<file path="src/rtl/reset_seq.sv">
// Power-on / soft reset sequencer: synchronises board reset release, then
// releases the clock-divider reset followed later by the core reset.
module reset_seq #(
  parameter int SYNC_STAGES = 2,
  parameter int DIV_HOLD    = 4,
  parameter int CORE_HOLD   = 16,
  parameter int CNT_W       = 8
) (
  input  logic       clk,
  input  logic       reset,
  input  logic       soft_rst_req,
  output logic       rst_div,
  output logic       rst_core,
  output logic       ready,
  output logic [1:0] seq_state
);

  typedef enum logic [1:0] {
    ASSERT    = 2'd0,
    HOLD_DIV  = 2'd1,
    HOLD_CORE = 2'd2,
    RUN       = 2'd3
  } state_t;

  localparam logic [CNT_W-1:0] DIV_LAST  = CNT_W'(DIV_HOLD - 1);
  localparam logic [CNT_W-1:0] CORE_LAST = CNT_W'(CORE_HOLD - 1);

  logic [SYNC_STAGES-1:0] sync_q;
  logic                   rel;
  state_t                 state_q, state_d;
  logic [CNT_W-1:0]       cnt_q, cnt_d;
  logic                   rst_div_q, rst_core_q, ready_q;

  // Deassertion synchroniser: assertion is asynchronous, release walks a 1 in.
  // NOTE: sequential state uses non-blocking (<=) so every flop samples the
  // pre-edge values; blocking here would collapse the chain into one stage.
  always_ff @(posedge clk or posedge reset) begin
    if (reset) sync_q <= '0;
    else       sync_q <= {sync_q[SYNC_STAGES-2:0], 1'b1};
  end

  assign rel = sync_q[SYNC_STAGES-1];

  // NOTE: every signal written here gets a default first, so no path can
  // leave it unassigned and infer a latch.
  always_comb begin
    state_d = state_q;
    cnt_d   = cnt_q;
    unique case (state_q)
      ASSERT: begin
        if (rel) begin
          state_d = HOLD_DIV;
          cnt_d   = '0;
        end
      end
      HOLD_DIV: begin
        if (cnt_q == DIV_LAST) begin
          state_d = HOLD_CORE;
          cnt_d   = '0;
        end else begin
          cnt_d = cnt_q + CNT_W'(1);
        end
      end
      HOLD_CORE: begin
        // A request during the hold restarts it, so release tracks the last one.
        if (soft_rst_req) begin
          cnt_d = '0;
        end else if (cnt_q == CORE_LAST) begin
          state_d = RUN;
          cnt_d   = '0;
        end else begin
          cnt_d = cnt_q + CNT_W'(1);
        end
      end
      RUN: begin
        if (soft_rst_req) begin
          state_d = HOLD_CORE;
          cnt_d   = '0;
        end
      end
      default: begin
        state_d = ASSERT;
        cnt_d   = '0;
      end
    endcase
  end

  // Outputs are decoded from the next state and registered, so no input
  // reaches an output combinationally.
  always_ff @(posedge clk or posedge reset) begin
    if (reset) begin
      state_q    <= ASSERT;
      cnt_q      <= '0;
      rst_div_q  <= 1'b1;
      rst_core_q <= 1'b1;
      ready_q    <= 1'b0;
    end else begin
      state_q    <= state_d;
      cnt_q      <= cnt_d;
      rst_div_q  <= (state_d == ASSERT) || (state_d == HOLD_DIV);
      rst_core_q <= (state_d != RUN);
      ready_q    <= (state_d == RUN);
    end
  end

  assign rst_div   = rst_div_q;
  assign rst_core  = rst_core_q;
  assign ready     = ready_q;
  assign seq_state = state_q;

endmodule
</file>
<file path="config.mk">
export PLATFORM = asap7
export DESIGN_NAME = reset_seq
export DESIGN_NICKNAME = d
export VERILOG_FILES = /design/src/rtl/reset_seq.sv
export SDC_FILE = /design/constraint.sdc
export NUM_CORES = 1
export LEC_CHECK = 0
export BUFFER_PORTS_ARGS = -buffer_cell BUFx2_ASAP7_75t_R
export CAP_MARGIN = 40
export CORE_ASPECT_RATIO = 0.5
export CORE_MARGIN = 1
export CORE_UTILIZATION = 36
export CORNER = TC
export CTS_CLUSTER_DIAMETER = 8
export DETAILED_ROUTE_END_ITERATION = 10
export PLACE_DENSITY = 0.52
export RECOVER_POWER = 25
export SLEW_MARGIN = 20
export SYNTH_ARGS = -nofsm -noshare
export SYNTH_HDL_FRONTEND = slang
export SYNTH_SLANG_ARGS = --single-unit
</file>
<file path="constraint.sdc">
# times in ps, capacitances in fF
create_clock -name clk -period 336 [get_ports clk]
set_input_delay 16.8 -clock clk [delete_from_list [all_inputs] [get_ports clk]]
set_output_delay 16.8 -clock clk [all_outputs]
set_load 5 [all_outputs]
</file>
<file path="asap7_excerpts/config.mk">
# Some lines of asap7/config.mk
# A value set with ?= is a default, which the design's own settings replace.
export DONT_USE_CELLS          = *x1p*_ASAP7* *xp*_ASAP7*
export DONT_USE_CELLS          += SDF* ICG*
export MIN_ROUTING_LAYER       ?= M2
export MIN_CLK_ROUTING_LAYER   ?= M4
export MAX_ROUTING_LAYER       ?= M7
</file>
<file path="asap7_excerpts/tech.lef">
# Some lines of asap7/lef/asap7_tech_1x_201209.lef
LAYER M1
  TYPE ROUTING ;
  DIRECTION VERTICAL ;
  PITCH 0.036 ;
  WIDTH 0.018 ;
END M1
LAYER M2
  TYPE ROUTING ;
  DIRECTION HORIZONTAL ;
  WIDTH 0.018 ;
  PITCH 0.045 0.036 ;
END M2
LAYER M3
  TYPE ROUTING ;
  DIRECTION VERTICAL ;
  PITCH 0.036 ;
  WIDTH 0.018 ;
END M3
LAYER M4
  TYPE ROUTING ;
  DIRECTION HORIZONTAL ;
  PITCH 0.048 ;
  WIDTH 0.024 ;
END M4
LAYER M5
  TYPE ROUTING ;
  DIRECTION VERTICAL ;
  PITCH 0.048 ;
  WIDTH 0.024 ;
END M5
LAYER M6
  TYPE ROUTING ;
  DIRECTION HORIZONTAL ;
  PITCH 0.064 ;
  WIDTH 0.032 ;
END M6
LAYER M7
  TYPE ROUTING ;
  DIRECTION VERTICAL ;
  PITCH 0.064 ;
  WIDTH 0.032 ;
  TYPE ROUTING ;
  DIRECTION VERTICAL ;
END M7
# Some lines of asap7/lef/asap7sc7p5t_28_R_1x_220121a.lef
SITE asap7sc7p5t
  CLASS CORE ;
  SIZE 0.054 BY 0.270 ;
END asap7sc7p5t
</file>
<file path="asap7_excerpts/setRC.tcl">
# Some lines of asap7/setRC.tcl
# kohm/um and fF/um, for estimates until the routed wires are extracted.
set_layer_rc -layer M2 -resistance 4.62311E-02 -capacitance 1.84542E-01
set_layer_rc -layer M3 -resistance 3.63251E-02 -capacitance 1.53955E-01
set_layer_rc -layer M4 -resistance 2.03083E-02 -capacitance 1.89434E-01
set_layer_rc -layer M5 -resistance 1.93005E-02 -capacitance 1.71593E-01
set_layer_rc -layer M6 -resistance 1.18619E-02 -capacitance 1.76146E-01
set_layer_rc -layer M7 -resistance 1.25311E-02 -capacitance 1.47030E-01
set_wire_rc -signal -resistance 3.23151E-02 -capacitance 1.73323E-01
set_wire_rc -clock -resistance 5.13971E-02 -capacitance 1.44549E-01
</file>
<file path="asap7_excerpts/cells.lib">
/* Excerpt of the cell library that the flow read, with its values unchanged. Cells: for some kinds
   of gate, the type with the most instances after synthesis of the first run. Some cells of the
   worst setup path after layout of the first run are included. Delay tables are given for some arcs
   of that path, cut to the rows and columns near its slews and loads. Where several tables fit an
   arc's edges, the slowest sets its delay; tables that set no delay on this path are left out.
   Units and nominal conditions, the same in each file, are given once. Everything else is left out.
   */
/* asap7/lib/NLDM/asap7sc7p5t_AO_RVT_TT_nldm_211120.lib.gz */
library (asap7sc7p5t_AO_RVT_TT_nldm_211120) {
  delay_model : table_lookup;
  capacitive_load_unit (1,ff);
  leakage_power_unit : "1pW";
  time_unit : "1ps";
  voltage_unit : "1V";
  nom_temperature : 25;
  nom_voltage : 0.7;
  operating_conditions (PVT_0P7V_25C) {
    process : 1;
    temperature : 25;
    voltage : 0.7;
  }
  lu_table_template (delay_template_7x7_x1) {
    variable_1 : input_net_transition;
    variable_2 : total_output_net_capacitance;
  }
  cell (AO21x1_ASAP7_75t_R) {
    area : 0.08748;
    leakage_power () {
      value : 121.333;
    }
    pin (Y) {
      direction : output;
      function : "(A1 * A2) + (B)";
      timing () {
        related_pin : "A2";
        timing_sense : positive_unate;
        timing_type : combinational;
        cell_fall (delay_template_7x7_x1) {
          index_1 ("20, 40, 80");
          index_2 ("2.88, 5.76, 11.52, 23.04");
          values ( \
            "31.5679, 41.2373, 60.0472, 97.4092", \
            "36.8163, 46.514, 65.2414, 102.576", \
            "43.853, 53.7463, 72.7057, 110.02" \
          );
        }
      }
    }
    pin (A1) {
      direction : input;
      capacitance : 0.556025;
      rise_capacitance : 0.556025;
      fall_capacitance : 0.547479;
    }
    pin (A2) {
      direction : input;
      capacitance : 0.57002;
      rise_capacitance : 0.57002;
      fall_capacitance : 0.56961;
    }
    pin (B) {
      direction : input;
      capacitance : 0.570737;
      rise_capacitance : 0.56451;
      fall_capacitance : 0.570737;
    }
  }
}
/* asap7/lib/NLDM/asap7sc7p5t_INVBUF_RVT_TT_nldm_220122.lib.gz */
library (asap7sc7p5t_INVBUF_RVT_TT_nldm_211120) {
  cell (INVx1_ASAP7_75t_R) {
    area : 0.04374;
    leakage_power () {
      value : 51.1588;
    }
    pin (Y) {
      direction : output;
      function : "!A";
    }
    pin (A) {
      direction : input;
      capacitance : 0.619928;
      rise_capacitance : 0.619928;
      fall_capacitance : 0.619647;
    }
  }
}
/* asap7/lib/NLDM/asap7sc7p5t_OA_RVT_TT_nldm_211120.lib.gz */
library (asap7sc7p5t_OA_RVT_TT_nldm_211120) {
  lu_table_template (delay_template_7x7_x1) {
    variable_1 : input_net_transition;
    variable_2 : total_output_net_capacitance;
  }
  cell (OA211x2_ASAP7_75t_R) {
    area : 0.11664;
    pin (Y) {
      direction : output;
      function : "(A1 * B * C) + (A2 * B * C)";
      timing () {
        related_pin : "C";
        timing_sense : positive_unate;
        timing_type : combinational;
        when : "(A1 * A2 * B)";
        cell_fall (delay_template_7x7_x1) {
          index_1 ("20, 40");
          index_2 ("1.44, 2.88, 5.76");
          values ( \
            "42.104, 46.1781, 52.5883", \
            "49.774, 53.8421, 60.2916" \
          );
        }
      }
    }
    pin (A1) {
      direction : input;
      capacitance : 0.488092;
      rise_capacitance : 0.483123;
      fall_capacitance : 0.488092;
    }
    pin (A2) {
      direction : input;
      capacitance : 0.516908;
      rise_capacitance : 0.516651;
      fall_capacitance : 0.516908;
    }
    pin (B) {
      direction : input;
      capacitance : 0.393812;
      rise_capacitance : 0.393812;
      fall_capacitance : 0.387549;
    }
    pin (C) {
      direction : input;
      capacitance : 0.404454;
      rise_capacitance : 0.404454;
      fall_capacitance : 0.395856;
    }
  }
}
/* asap7/lib/NLDM/asap7sc7p5t_SEQ_RVT_TT_nldm_220123.lib */
library (asap7sc7p5t_SEQ_RVT_TT_nldm_220123) {
  lu_table_template (delay_template_7x7) {
    variable_1 : input_net_transition;
    variable_2 : total_output_net_capacitance;
  }
  cell (DFFASRHQNx1_ASAP7_75t_R) {
    area : 0.37908;
    leakage_power () {
      value : 288.555;
    }
    pin (QN) {
      direction : output;
      function : "IQN";
      timing () {
        related_pin : "CLK";
        timing_sense : non_unate;
        timing_type : rising_edge;
        cell_rise (delay_template_7x7) {
          index_1 ("10, 20, 40, 80");
          index_2 ("5.76, 11.52");
          values ( \
            "80.8384, 105.117", \
            "84.197, 108.496", \
            "89.7751, 114.05", \
            "97.6775, 121.97" \
          );
        }
      }
    }
    pin (CLK) {
      direction : input;
      capacitance : 0.462899;
      rise_capacitance : 0.462899;
      fall_capacitance : 0.461096;
    }
    pin (D) {
      direction : input;
      capacitance : 0.561679;
      rise_capacitance : 0.561679;
      fall_capacitance : 0.558755;
    }
    pin (RESETN) {
      direction : input;
      capacitance : 0.73979;
      rise_capacitance : 0.73979;
      fall_capacitance : 0.737324;
    }
    pin (SETN) {
      direction : input;
      capacitance : 1.07945;
      rise_capacitance : 1.07724;
      fall_capacitance : 1.07945;
    }
    ff (IQN,IQNN) {
      clear : "!SETN";
      clocked_on : "CLK";
      next_state : "!D";
      preset : "!RESETN";
    }
  }
}
/* asap7/lib/NLDM/asap7sc7p5t_SIMPLE_RVT_TT_nldm_211120.lib.gz */
library (asap7sc7p5t_SIMPLE_RVT_TT_nldm_211120) {
  lu_table_template (delay_template_7x7_x1) {
    variable_1 : input_net_transition;
    variable_2 : total_output_net_capacitance;
  }
  cell (AND3x1_ASAP7_75t_R) {
    area : 0.08748;
    leakage_power () {
      value : 100.76;
    }
    pin (Y) {
      direction : output;
      function : "(A * B * C)";
    }
    pin (A) {
      direction : input;
      capacitance : 0.589755;
      rise_capacitance : 0.589102;
      fall_capacitance : 0.589755;
    }
    pin (B) {
      direction : input;
      capacitance : 0.553015;
      rise_capacitance : 0.553015;
      fall_capacitance : 0.541101;
    }
    pin (C) {
      direction : input;
      capacitance : 0.55229;
      rise_capacitance : 0.55229;
      fall_capacitance : 0.539277;
    }
  }
  cell (NOR2x1_ASAP7_75t_R) {
    area : 0.08748;
    pin (Y) {
      direction : output;
      function : "(!A * !B)";
      timing () {
        related_pin : "A";
        timing_sense : negative_unate;
        timing_type : combinational;
        cell_fall (delay_template_7x7_x1) {
          index_1 ("40, 80");
          index_2 ("2.88, 5.76, 11.52");
          values ( \
            "28.065, 37.7846, 56.781", \
            "37.7984, 50.833, 71.2877" \
          );
        }
      }
    }
    pin (A) {
      direction : input;
      capacitance : 1.00136;
      rise_capacitance : 0.963743;
      fall_capacitance : 1.00136;
    }
    pin (B) {
      direction : input;
      capacitance : 1.01718;
      rise_capacitance : 1.01718;
      fall_capacitance : 1.01471;
    }
  }
}
</file>
---- The excerpt's cells in the synthesized netlist of the first run ----
cells by type
  cell type                      number  area (um^2)
  DFFASRHQNx1                    15      5.686
  INVx1                          15      0.656
  AND3x1                         5       0.437
  AO21x1                         5       0.437
  OA211x2                        3       0.350
  NOR2x1                         2       0.175
  types not in the excerpt (20)  39      4.082
  all cells                      84      11.824

---- Cell delays on the worst setup path of the routed design of the first run ----
With extracted wires. A load is pins plus wire; the timer also models wire resistance, so a delay can differ from the table's value at that load.
start of the path
  path type ............................... register to register
  clock arrival at the launching flip-flop .. 43.2 ps
arc by arc
  cell type    arc      edges       wire delay to the input (ps)  slew at the input (ps)  fanout  output load (fF)  cell delay (ps)  output arrival (ps)
  DFFASRHQNx1  CLK->QN  rise->rise  0.0                           27.9                    7       5.84              86.3             129.5
  NOR2x1       A->Y     rise->fall  0.7                           65.5                    7       5.40              44.2             174.4
  AO21x1       A2->Y    fall->fall  0.8                           53.3                    12      9.73              60.9             236.1
  AO221x1      C->Y     fall->fall  1.5                           74.5                    3       1.89              49.7             287.3
  OA211x2      C->Y     fall->fall  0.1                           21.6                    1       0.78              40.9             328.3
end of the path
  arrival ................................. 328.4 ps
  required time ........................... 377.9 ps
  setup slack ............................. 49.5 ps

==> run summary, run 1 <==
Core Footprint: 30.4 µm²
Placer Congestion: 0.586
TNS Setup: 0 ps
Final Power: 0.114 mW
CP Class: reg2reg
PortBufs: 7
Hold Crit Class: in2async
CTS Sinks: 15
HPWL Detailed: 157 µm
Compound-Gate Fraction of Synth Area: 20.8%
Routed Antenna Nets: 0
post-synthesis register bit count: 15
global-route M3 utilization: 8.05%
final cell count without fillers: 134
Simple-Gate Fraction of Synth Area: 20.7%
Leakage: 9.60 nW
WL final: 205 µm
share of cells above drive strength 1: 24.5%
most frequent cells in the layout: TIEHIx1 (16), INVx1 (15), DFFASRHQNx1 (15)
# setup viols final: 0
WP data arrival: 328 ps
adder-cell share of the synthesized area: 0%
top-level port count: 8
largest net degree at the start of global routing: 16
synthesized area: 11.8 µm²
Routed wire per std cell: 1.53 µm
Final period util: 85.3%
sequential power share: 44.9%
H-tree levels: 1
Top FF cell, synth: DFFASRHQNx1
initial DRC count: 19
synth warn: 1
final hold vios: 0
Comb power frac: 21.3%
Row Count: 14
grt peak-use layer: M2
Die X: 10.1 µm
Slew Limit Fails: 0
vias in the first global route: 750
Post-CTS Hold Buffers: 1
CP startpoint kind: flip-flop
clock latency on the worst-skew pair: 43 ps
Async S/R FF share, synth: 100%
Peak Freq: 3490 MHz
fin nets: 110
M2 Resource Use GR: 10.2%
Seq/Total Area, Yosys: 48.1%
clk slew on worst S/H paths: 28 ps
synthesized area per cell: 0.141 µm²
main combinational cell family by area after synthesis: compound AO/OA/AOI/OAI gates
Worst Skew: 3.89 ps
commonest non-fill, non-tap cell in the layout: TIEHIx1
die height: 6.05 µm
root buffer cell: BUFx2
Clock Power Share: 33.8%
Vias per Instance: 6.25
total clock buffers created by CTS: 3
Area growth, synth to finish: 17.0%
post-synthesis xor/xnor area fraction: 0%
unrepaired setup endpoints after global routing: no
Vias: 837
DP Cell Count: 129
first-pass GRT wire length: 338 µm
Net Sw Frac: 32.2%
Internal Power: 0.0771 mW
P_sw: 0.0366 mW
CTS tree: built
VDD IR max: 0.00192 V
post-route DRC violation count: 0
Yosys cell types: 26
cells after synthesis: 84
Die ar.: 61.1 µm²
fin crit period: 286 ps
remaining global-route overflow: 0
Initial Utilization: 38.9%
GR Util All Layers: 4.45%
Rel. slew slack: 58.2%
R2R Setup Slk: 50 ps
Worst-Margin Slew: 134 ps
postcts setup bufs: 0
Power Density: 8210 nW/µm²
grt M4 use: 2.50%
outcome: finished clean
WP data required: 378 ps
# diodes: 0
Clock Path Buffers: 2
Pre-antenna DRT Iters: 4
final core utilization: 45.5%
MaxCap Viol Count: 0
Worst Setup End Kind: flip-flop
Post-CTS Resized: 0
CP Max Fanout: 12
==> area by class of cell <==
| type | instances | area (µm²) |
|---|---|---|
| Timing Repair Buffer | 8 | 0.583 |
| Tap cell | 28 | 0.816 |
| Clock buffer | 4 | 0.423 |
| Multi-Input combinational cell | 47 | 4.91 |
| Inverter | 16 | 0.714 |
| Tie cell | 16 | 0.700 |
| Fill cell | 165 | 16.6 |
| Sequential cell | 15 | 5.69 |
==> worst paths after layout <==
kind	from	endpoint	cells past startpoint
max in group asynchronous	reset	rst_core	3
min in group clk	soft_rst_req	rst_core	4
setup / recovery	seq_state[1]	cnt_q[5]	4
hold / removal	reset	cnt_q[7]	3
hold reg to reg	sync_q[0]	sync_q[1]	1
setup reg to reg	seq_state[1]	cnt_q[5]	4
==> sequential cells by signal (all words and copies together) (netlist names) <==
signal     cells
cnt_q          8
rst_div        1
sync_q         2
ready          1
seq_state      2
rst_core       1
==> cell families after synthesis <==
| kind of cell | Yosys count |
|---|---|
| and+or+nand+nor | 26 |
| buffers and inverters | 21 |
| AOI/OAI and AO/OA | 21 |
| DFF | 15 |
| other | 1 |
==> routing by layer <==
metal,share of wire (%),vias up,routed length [µm]
M7,0,-,0
M6,0,0,0
M5,2.0,0,4
M4,8.3,8,17
M3,46,38,94
M2,43,475,88
M1,-,316,-
==> per-stage QoR <==
stage	cell area (µm²)	hold slack (ps)	setup slack, ps
after floorplan	12.5	27.4	81.9
after global placement	13.3	46.8	55.4
after detailed placement	13.3	47.6	55.2
after CTS	13.8	15.6	52.6
after global routing	13.8	17.7	42.8
final	13.8	15.0	49.5
==> power by group through the flow <==
stage	combinational [mW]	clock [mW]	sequential, mW
after floorplan	0.0287	0	0.0487
after global placement	0.0237	0	0.0521
after detailed placement	0.0239	0	0.0522
after CTS	0.0242	0.0392	0.0510
after global routing	0.0259	0.0407	0.0514
final	0.0242	0.0384	0.0511
==> cells in the mapped netlist (2+ instances only) <==
cell type / instances / area [µm²]
AO221x1: 2 / 0.292
OAI21x1: 4 / 0.467
NAND2x1: 4 / 0.350
OR4x1: 3 / 0.306
AND3x1: 5 / 0.437
AOI21x1: 2 / 0.233
DFFASRHQNx1: 15 / 5.69
BUFx2: 2 / 0.146
AO32x1: 3 / 0.350
OA211x2: 3 / 0.350
INVx1: 15 / 0.656
AND2x2: 3 / 0.262
NOR2x1: 2 / 0.175
OR3x1: 3 / 0.262
AO21x1: 5 / 0.437
OR2x2: 2 / 0.175
BUFx3: 2 / 0.175
==> worst max-delay path, cell delays in order, from the launching register on <==
cell and delay (ps):
DFFASRHQNx1 86, NOR2x1 44, AO21x1 61, AO221x1 50, OA211x2 41
Note: power is estimated with default switching activity, not from simulation.
==> run 2, diff against run 1 <==
- PLACE_DENSITY: 0.52 -> 0.54
- clock period: 336 -> 250 ps (I/O delays scaled with it)
==> run 2 against run 1 <==
Combinational power up 110%. Critical endpoint is now cnt_q[7]. Largest cell class unchanged. Final area up 9.8%. Non-clock buffer count up 17. Cell count up 13%. Sequential power up 23%.
==> run summary, run 2 (synthesis results as in run 1) <==
Final period util: 98.8% (was 85.3%)
vias in the first global route: 807 (was 750)
R2R Setup Slk: 3 ps (was 50 ps)
Reg-to-Reg End: cnt_q[7] (was cnt_q[5])
Clock Path Buffers: 2 (unchanged)
commonest non-fill, non-tap cell in the layout: BUFx3 (was TIEHIx1)
outcome: finished clean (unchanged)
Area growth, synth to finish: 28.5% (was 17.0%)
clock latency on the worst-skew pair: 43 ps (about the same)
Net Sw Frac: 33.4% (was 32.2%)
Worst Setup End Kind: flip-flop (unchanged)
Routed Antenna Nets: 0 (unchanged)
Comb power frac: 33.8% (was 21.3%)
initial DRC count: 16 (was 19)
most flop-heavy register: cnt_q (unchanged)
Pre-antenna DRT Iters: 4 (unchanged)
post-route DRC violation count: 0 (unchanged)
Internal Power: 0.101 mW (was 0.0771 mW)
CTS tree: built (unchanged)
CP Class: reg2reg (unchanged)
beginning of the critical path: cnt_q[1] (was seq_state[1])
total clock buffers created by CTS: 3 (unchanged)
sequential power share: 41.3% (was 44.9%)
Worst-Margin Slew: 133 ps (was 134 ps)
Routed wire per std cell: 1.46 µm (was 1.53 µm)
Worst Skew: 3.50 ps (was 3.89 ps)
Rel. slew slack: 58.5% (was 58.2%)
Row Count: 14 (unchanged)
final hold vios: 0 (unchanged)
Die ar.: 61.1 µm² (unchanged)
# diodes: 0 (unchanged)
remaining global-route overflow: 0 (unchanged)
VDD IR max: 0.00226 V (was 0.00192 V)
Final Power: 0.152 mW (was 0.114 mW)
PortBufs: 7 (unchanged)
most frequent cells in the layout: BUFx3 (17), TIEHIx1 (16), INVx1 (15), DFFASRHQNx1 (15), BUFx2 (12) (was TIEHIx1 (16), INVx1 (15), DFFASRHQNx1 (15))
unrepaired setup endpoints after global routing: yes (was no)
H-tree levels: 1 (unchanged)
fin crit period: 247 ps (was 286 ps)
Hold Crit Class: in2async (unchanged)
HPWL Detailed: 166 µm (was 157 µm)
worst-case reg-to-reg path depth: 5 (was 4)
WP data arrival: 273 ps (was 328 ps)
Vias per Instance: 6.04 (was 6.25)
WL final: 221 µm (was 205 µm)
Vias: 912 (was 837)
P_sw: 0.0508 mW (was 0.0366 mW)
Clock Power Share: 24.9% (was 33.8%)
share of cells above drive strength 1: 35.0% (was 24.5%)
WP data required: 276 ps (was 378 ps)
hold_ws: 13.0 ps (was 15.0 ps)
CP Max Fanout: 5 (was 12)
CTS Sinks: 15 (unchanged)
largest net degree at the start of global routing: 16 (unchanged)
Placer Congestion: 0.555 (was 0.586)
Peak Freq: 4050 MHz (was 3490 MHz)
# setup viols final: 0 (unchanged)
Leakage: 12.5 nW (was 9.60 nW)
top-level port count: 8 (unchanged)
Slew Limit Fails: 0 (unchanged)
fin nets: 127 (was 110)
die height: 6.05 µm (unchanged)
beginning of the worst register-to-register path: cnt_q[1] (was seq_state[1])
first-pass GRT wire length: 368 µm (was 338 µm)
max reg flops: 8 (unchanged)
MaxCap Viol Count: 0 (unchanged)
Power Density: 10,000 nW/µm² (was 8210 nW/µm²)
root buffer cell: BUFx2 (unchanged)
GR Util All Layers: 4.87% (was 4.45%)
Core Footprint: 30.4 µm² (unchanged)
Die X: 10.1 µm (unchanged)
CP startpoint kind: flip-flop (unchanged)
Initial Utilization: 38.9% (unchanged)
clk slew on worst S/H paths: 26 ps (was 28 ps)
run 2: cell types whose count changed in the layout (fill, tap and decap cells not counted), sizes merged:
cell | before | now
BUF | 12 | 29
run 2: routing by layer:
| layer | track usage, % | wire [µm] | vias up |
|---|---|---|---|
| M2 | 11.5 | 99 | 520 |
| M6 | 0 | 0 | 0 |
| M1 | - | - | 350 |
| M5 | 1.05 | 3 | 0 |
| M7 | 0 | 0 | - |
| M4 | 2.57 | 19 | 6 |
| M3 | 8.65 | 98 | 36 |
run 2: repair_timing:
action                                  4_1_cts  5_1_grt
gates resized for setup                       0        0
hold endpoints to repair                     13        0
setup buffers                                 2        1
endpoints found under the setup margin        2        3
hold buffers                                  1        0
pin swaps                                     7        1
run 2: cell type report:
type | instances | area [µm²]
fill | 165 | 15.2
sequential | 15 | 5.69
multi-input combinational | 47 | 4.91
timing repair buffer | 25 | 2.07
tap | 28 | 0.816
inverter | 16 | 0.714
tie | 16 | 0.700
clock buffer | 4 | 0.292
run 2: stage by stage:
| step | setup WS (ps) | util (%) | instances | setup TNS (ps) | area, µm² |
|---|---|---|---|---|---|
| 6_report | 2.88 | 50.0 | 151 | 0 | 15.2 |
| 5_1_grt | -2.20 | 50.0 | 151 | -3.02 | 15.2 |
| 4_1_cts | -2.96 | 49.7 | 150 | -8.02 | 15.1 |
| 3_5_place_dp | -9.30 | 47.9 | 143 | -18.6 | 14.6 |
| 3_3_place_gp | -6.10 | 47.9 | 143 | -12.1 | 14.6 |
| 2_1_floorplan | -0.596 | - | 99 | -1.19 | 12.5 |
run 2: worst max path at each step:
stage	slack, ps	to	cells after the start
after floorplan	-0.6	cnt_q[5]	5
after global placement	-6	cnt_q[6]	4
after detailed placement	-9	cnt_q[6]	4
after CTS	-3	cnt_q[7]	5
after global routing	-2	cnt_q[7]	5
final	3	cnt_q[7]	5
run 2: power groups by stage:
stage	clock network, mW	registers, mW	logic (mW)
floorplan	0	0.0655	0.0386
global placement	0	0.0653	0.0468
detailed placement	0	0.0653	0.0470
finish	0.0379	0.0628	0.0514
CTS	0.0392	0.0636	0.0472
global route	0.0401	0.0634	0.0541
run 2: worst max-delay path, stage by stage, from the launching register on:
cell and delay (ps):
DFFASRHQNx1 75, OR4x1 46, BUFx3 25, OR4x2 43
OAI21x1 14, AND3x1 26
==> run 3, diff against run 2 <==
- ABC_AREA: unset -> 1
- PLACE_DENSITY: 0.54 -> 0.53
==> run 3 against run 2 <==
Core utilization shrank 3.2 points. Critical path depth grew 1. Setup slack better by 15 ps. Clock power is 40% higher. First-iteration DRC count is 81% lower. Cell count grew 0.66%. Via count decreased by 15%. Critical endpoint is now cnt_q[4]. Highest routed layer unchanged.
==> run summary, run 3 <==
largest net degree at the start of global routing: 10 (was 16)
Worst Setup End Kind: flip-flop (unchanged)
Internal Power: 0.181 mW (was 0.101 mW)
synthesized area: 13.4 µm² (was 11.8 µm²)
Setup WS post-layout: 17.8 ps (was 2.88 ps)
Worst path top cell family by delay: simple AND/OR/NAND/NOR gates (unchanged)
CTS tree: built (unchanged)
M2 Resource Use GR: 9.84% (was 11.5%)
CP startpoint kind: flip-flop (unchanged)
Worst Skew: 4.08 ps (was 3.50 ps)
WP data required: 276 ps (about the same)
CP max stage delay: 81 ps (was 75 ps)
P_sw: 0.148 mW (was 0.0508 mW)
root buffer cell: BUFx2 (unchanged)
most frequent cells in the layout: TIEHIx1 (16), DFFASRHQNx1 (15), INVx1 (14) (was BUFx3 (17), TIEHIx1 (16), INVx1 (15), DFFASRHQNx1 (15), BUFx2 (12))
Pre-antenna DRT Iters: 3 (was 4)
# diodes: 0 (unchanged)
Top FF cell, synth: DFFASRHQNx1 (unchanged)
Hold Crit Class: in2async (unchanged)
Initial Utilization: 38.7% (was 38.9%)
Area growth, synth to finish: 21.0% (was 28.5%)
Row Count: 15 (was 14)
Post-CTS Resized: 0 (unchanged)
commonest non-fill, non-tap cell in the layout: TIEHIx1 (was BUFx3)
share of cells above drive strength 1: 36.1% (was 35.0%)
post-synthesis register bit count: 15 (unchanged)
top-count cell post-synth: DFFASRHQNx1
Yosys top cell area share: 42.3% (was 48.1%)
Yosys cell types: 28 (was 26)
Routed Antenna Nets: 0 (unchanged)
die height: 6.32 µm (was 6.05 µm)
area leader, netlist: DFFASRHQNx1 (unchanged)
cells after synthesis: 90 (was 84)
top-level port count: 8 (unchanged)
most frequent cells after synthesis: DFFASRHQNx1 (15), INVx1 (14), NAND2x1 (6) (was DFFASRHQNx1 (15), INVx1 (15), AND3x1 (5), AO21x1 (5))
most flop-heavy register: cnt_q (unchanged)
fin crit period: 232 ps (was 247 ps)
crit path cell chain: NOR2x1 -> NAND2x2 -> INVx1 -> NAND3x1 -> NAND2x1 -> NOR2x1 (was OR4x1 -> BUFx3 -> OR4x2 -> OAI21x1 -> AND3x1)
Leakage: 11.5 nW (was 12.5 nW)
Die ar.: 67.3 µm² (was 61.1 µm²)
Placer Congestion: 0.527 (was 0.555)
CP Max Fanout: 6 (was 5)
Worst-Margin Slew: 73.4 ps (was 133 ps)
first-pass GRT wire length: 324 µm (was 368 µm)
outcome: finished clean (unchanged)
HPWL Detailed: 163 µm (was 166 µm)
hold_ws: 8.41 ps (was 13.0 ps)
GR Util All Layers: 3.91% (was 4.87%)
Final period util: 92.9% (was 98.8%)
max reg flops: 8 (unchanged)
Comb power frac: 54.8% (was 33.8%)
sequential power share: 29.1% (was 41.3%)
Core Footprint: 34.8 µm² (was 30.4 µm²)
DRT M2 WL: 93 µm (was 99 µm)
TNS Setup: 0 ps (unchanged)
clk slew on worst S/H paths: 29 ps (was 26 ps)
Peak Freq: 4310 MHz (was 4050 MHz)
postcts setup bufs: 0 (was 2)
Power Density: 20,200 nW/µm² (was 10,000 nW/µm²)
PortBufs: 7 (unchanged)
Rel. slew slack: 77.1% (was 58.5%)
grt M4 use: 1.83% (was 2.57%)
Vias per Instance: 5.12 (was 6.04)
VDD IR max: 0.00362 V (was 0.00226 V)
Die X: 10.6 µm (was 10.1 µm)
Clock Power Share: 16.1% (was 24.9%)
total clock buffers created by CTS: 3 (unchanged)
clock latency on the worst-skew pair: 44 ps (was 43 ps)
Final Power: 0.328 mW (was 0.152 mW)
WP data arrival: 258 ps (was 273 ps)
post-route DRC violation count: 0 (unchanged)
Routed wire per std cell: 1.26 µm (was 1.46 µm)
slowest CP cell: DFFASRHQNx1 (unchanged)
crit-path most repeated cell: NOR2x1
global-route M3 utilization: 6.19% (was 8.65%)
# setup viols final: 0 (unchanged)
unrepaired setup endpoints after global routing: no (was yes)
top cells by area, synth: DFFASRHQNx1 (42%), INVx1 (4.6%), NAND2x2 (4.3%) (was DFFASRHQNx1 (48%), INVx1 (5.5%), OAI21x1 (3.9%))
Place WS: 14.3 ps (was -9.30 ps)
MaxCap Viol Count: 0 (unchanged)
Slew Limit Fails: 0 (unchanged)
CP Buf/Inv Count: 1 (unchanged)
routed wl M3: 81 µm (was 98 µm)
Clock Path Buffers: 2 (unchanged)
vias in the first global route: 711 (was 807)
Async S/R FF share, synth: 100% (unchanged)
fin nets: 126 (was 127)
grt peak-use layer: M2 (unchanged)
final hold vios: 0 (unchanged)
CTS Sinks: 15 (unchanged)
synth warn: 1 (unchanged)
CP Class: reg2reg (unchanged)
synthesized area per cell: 0.149 µm² (was 0.141 µm²)
H-tree levels: 1 (unchanged)
initial DRC count: 3 (was 16)
Net Sw Frac: 44.9% (was 33.4%)
Seq/Total Area, Yosys: 42.3% (was 48.1%)
remaining global-route overflow: 0 (unchanged)
WL final: 192 µm (was 221 µm)
Vias: 778 (was 912)
M4 WL: 11 µm (was 19 µm)
[run 3: cell type report]
class | instances | area (µm²)
multi-input combinational | 53 | 6.44
timing repair buffer | 17 | 1.34
tap | 30 | 0.875
fill | 185 | 18.5
clock buffer | 4 | 0.423
tie | 16 | 0.700
sequential | 15 | 5.69
inverter | 17 | 0.802
[run 3: cell families (layout without fill, tap and decap cells)]
family / count (synthesis) / after routing / synth area share (%)
AO/OA/AOI/OAI: 16 / 16 / 13.3
XOR/XNOR: 5 / 5 / 6.07
buffers and inverters: 21 / 38 / 9.44
flip-flops: 15 / 15 / 42.3
other: 1 / 16 / 0.325
AND/OR/NAND/NOR: 32 / 32 / 28.5
[run 3: through the flow]
step	instance area (µm²)	utilization (%)	std cells
floorplan	14.1	-	105
global placement	15.7	45.2	146
detailed placement	15.7	45.2	146
CTS	16.3	46.8	152
global route	16.3	46.8	152
finish	16.3	46.8	152
[run 3: per-layer routing]
metal  share of wire (%)  up-vias
M6                     0        0
M3                    42       19
M5                   3.1        0
M1                     -      321
M7                     0        -
M4                   5.7        6
M2                    48      432
[run 3: path summary, 6_finish.rpt]
| path | cells after the start | start | slack (ps) | to |
|---|---|---|---|---|
| worst max-delay path | 6 | cnt_q[2] | 18 | cnt_q[4] |
| worst min-delay path | 4 | reset | 8 | seq_state[0] |
| worst max register to register | 6 | cnt_q[2] | 18 | cnt_q[4] |
| worst min register to register | 1 | sync_q[0] | 46 | sync_q[1] |
| max in group asynchronous | 5 | reset | 171 | cnt_q[6] |
| min in group clk | 4 | soft_rst_req | 13 | cnt_q[1] |
[run 3: timing repair]
action                                 4_1_cts  5_1_grt
endpoints found under the hold margin        6        0
setup endpoints to repair                    0        0
hold buffers                                 2        0
[run 3: power groups by stage]
| stage | Sequential [mW] | Combinational, mW | Clock (mW) |
|---|---|---|---|
| after floorplan | 0.0954 | 0.162 | 0 |
| after global placement | 0.0972 | 0.180 | 0 |
| after detailed placement | 0.0976 | 0.181 | 0 |
| after CTS | 0.0956 | 0.182 | 0.0540 |
| after global routing | 0.0967 | 0.189 | 0.0562 |
| final | 0.0954 | 0.180 | 0.0530 |
[run 3: tightest hold or removal path, cell delays in order]
cell   delay [ps]
BUFx2          15
BUFx2          17
BUFx2          17
INVx1          28
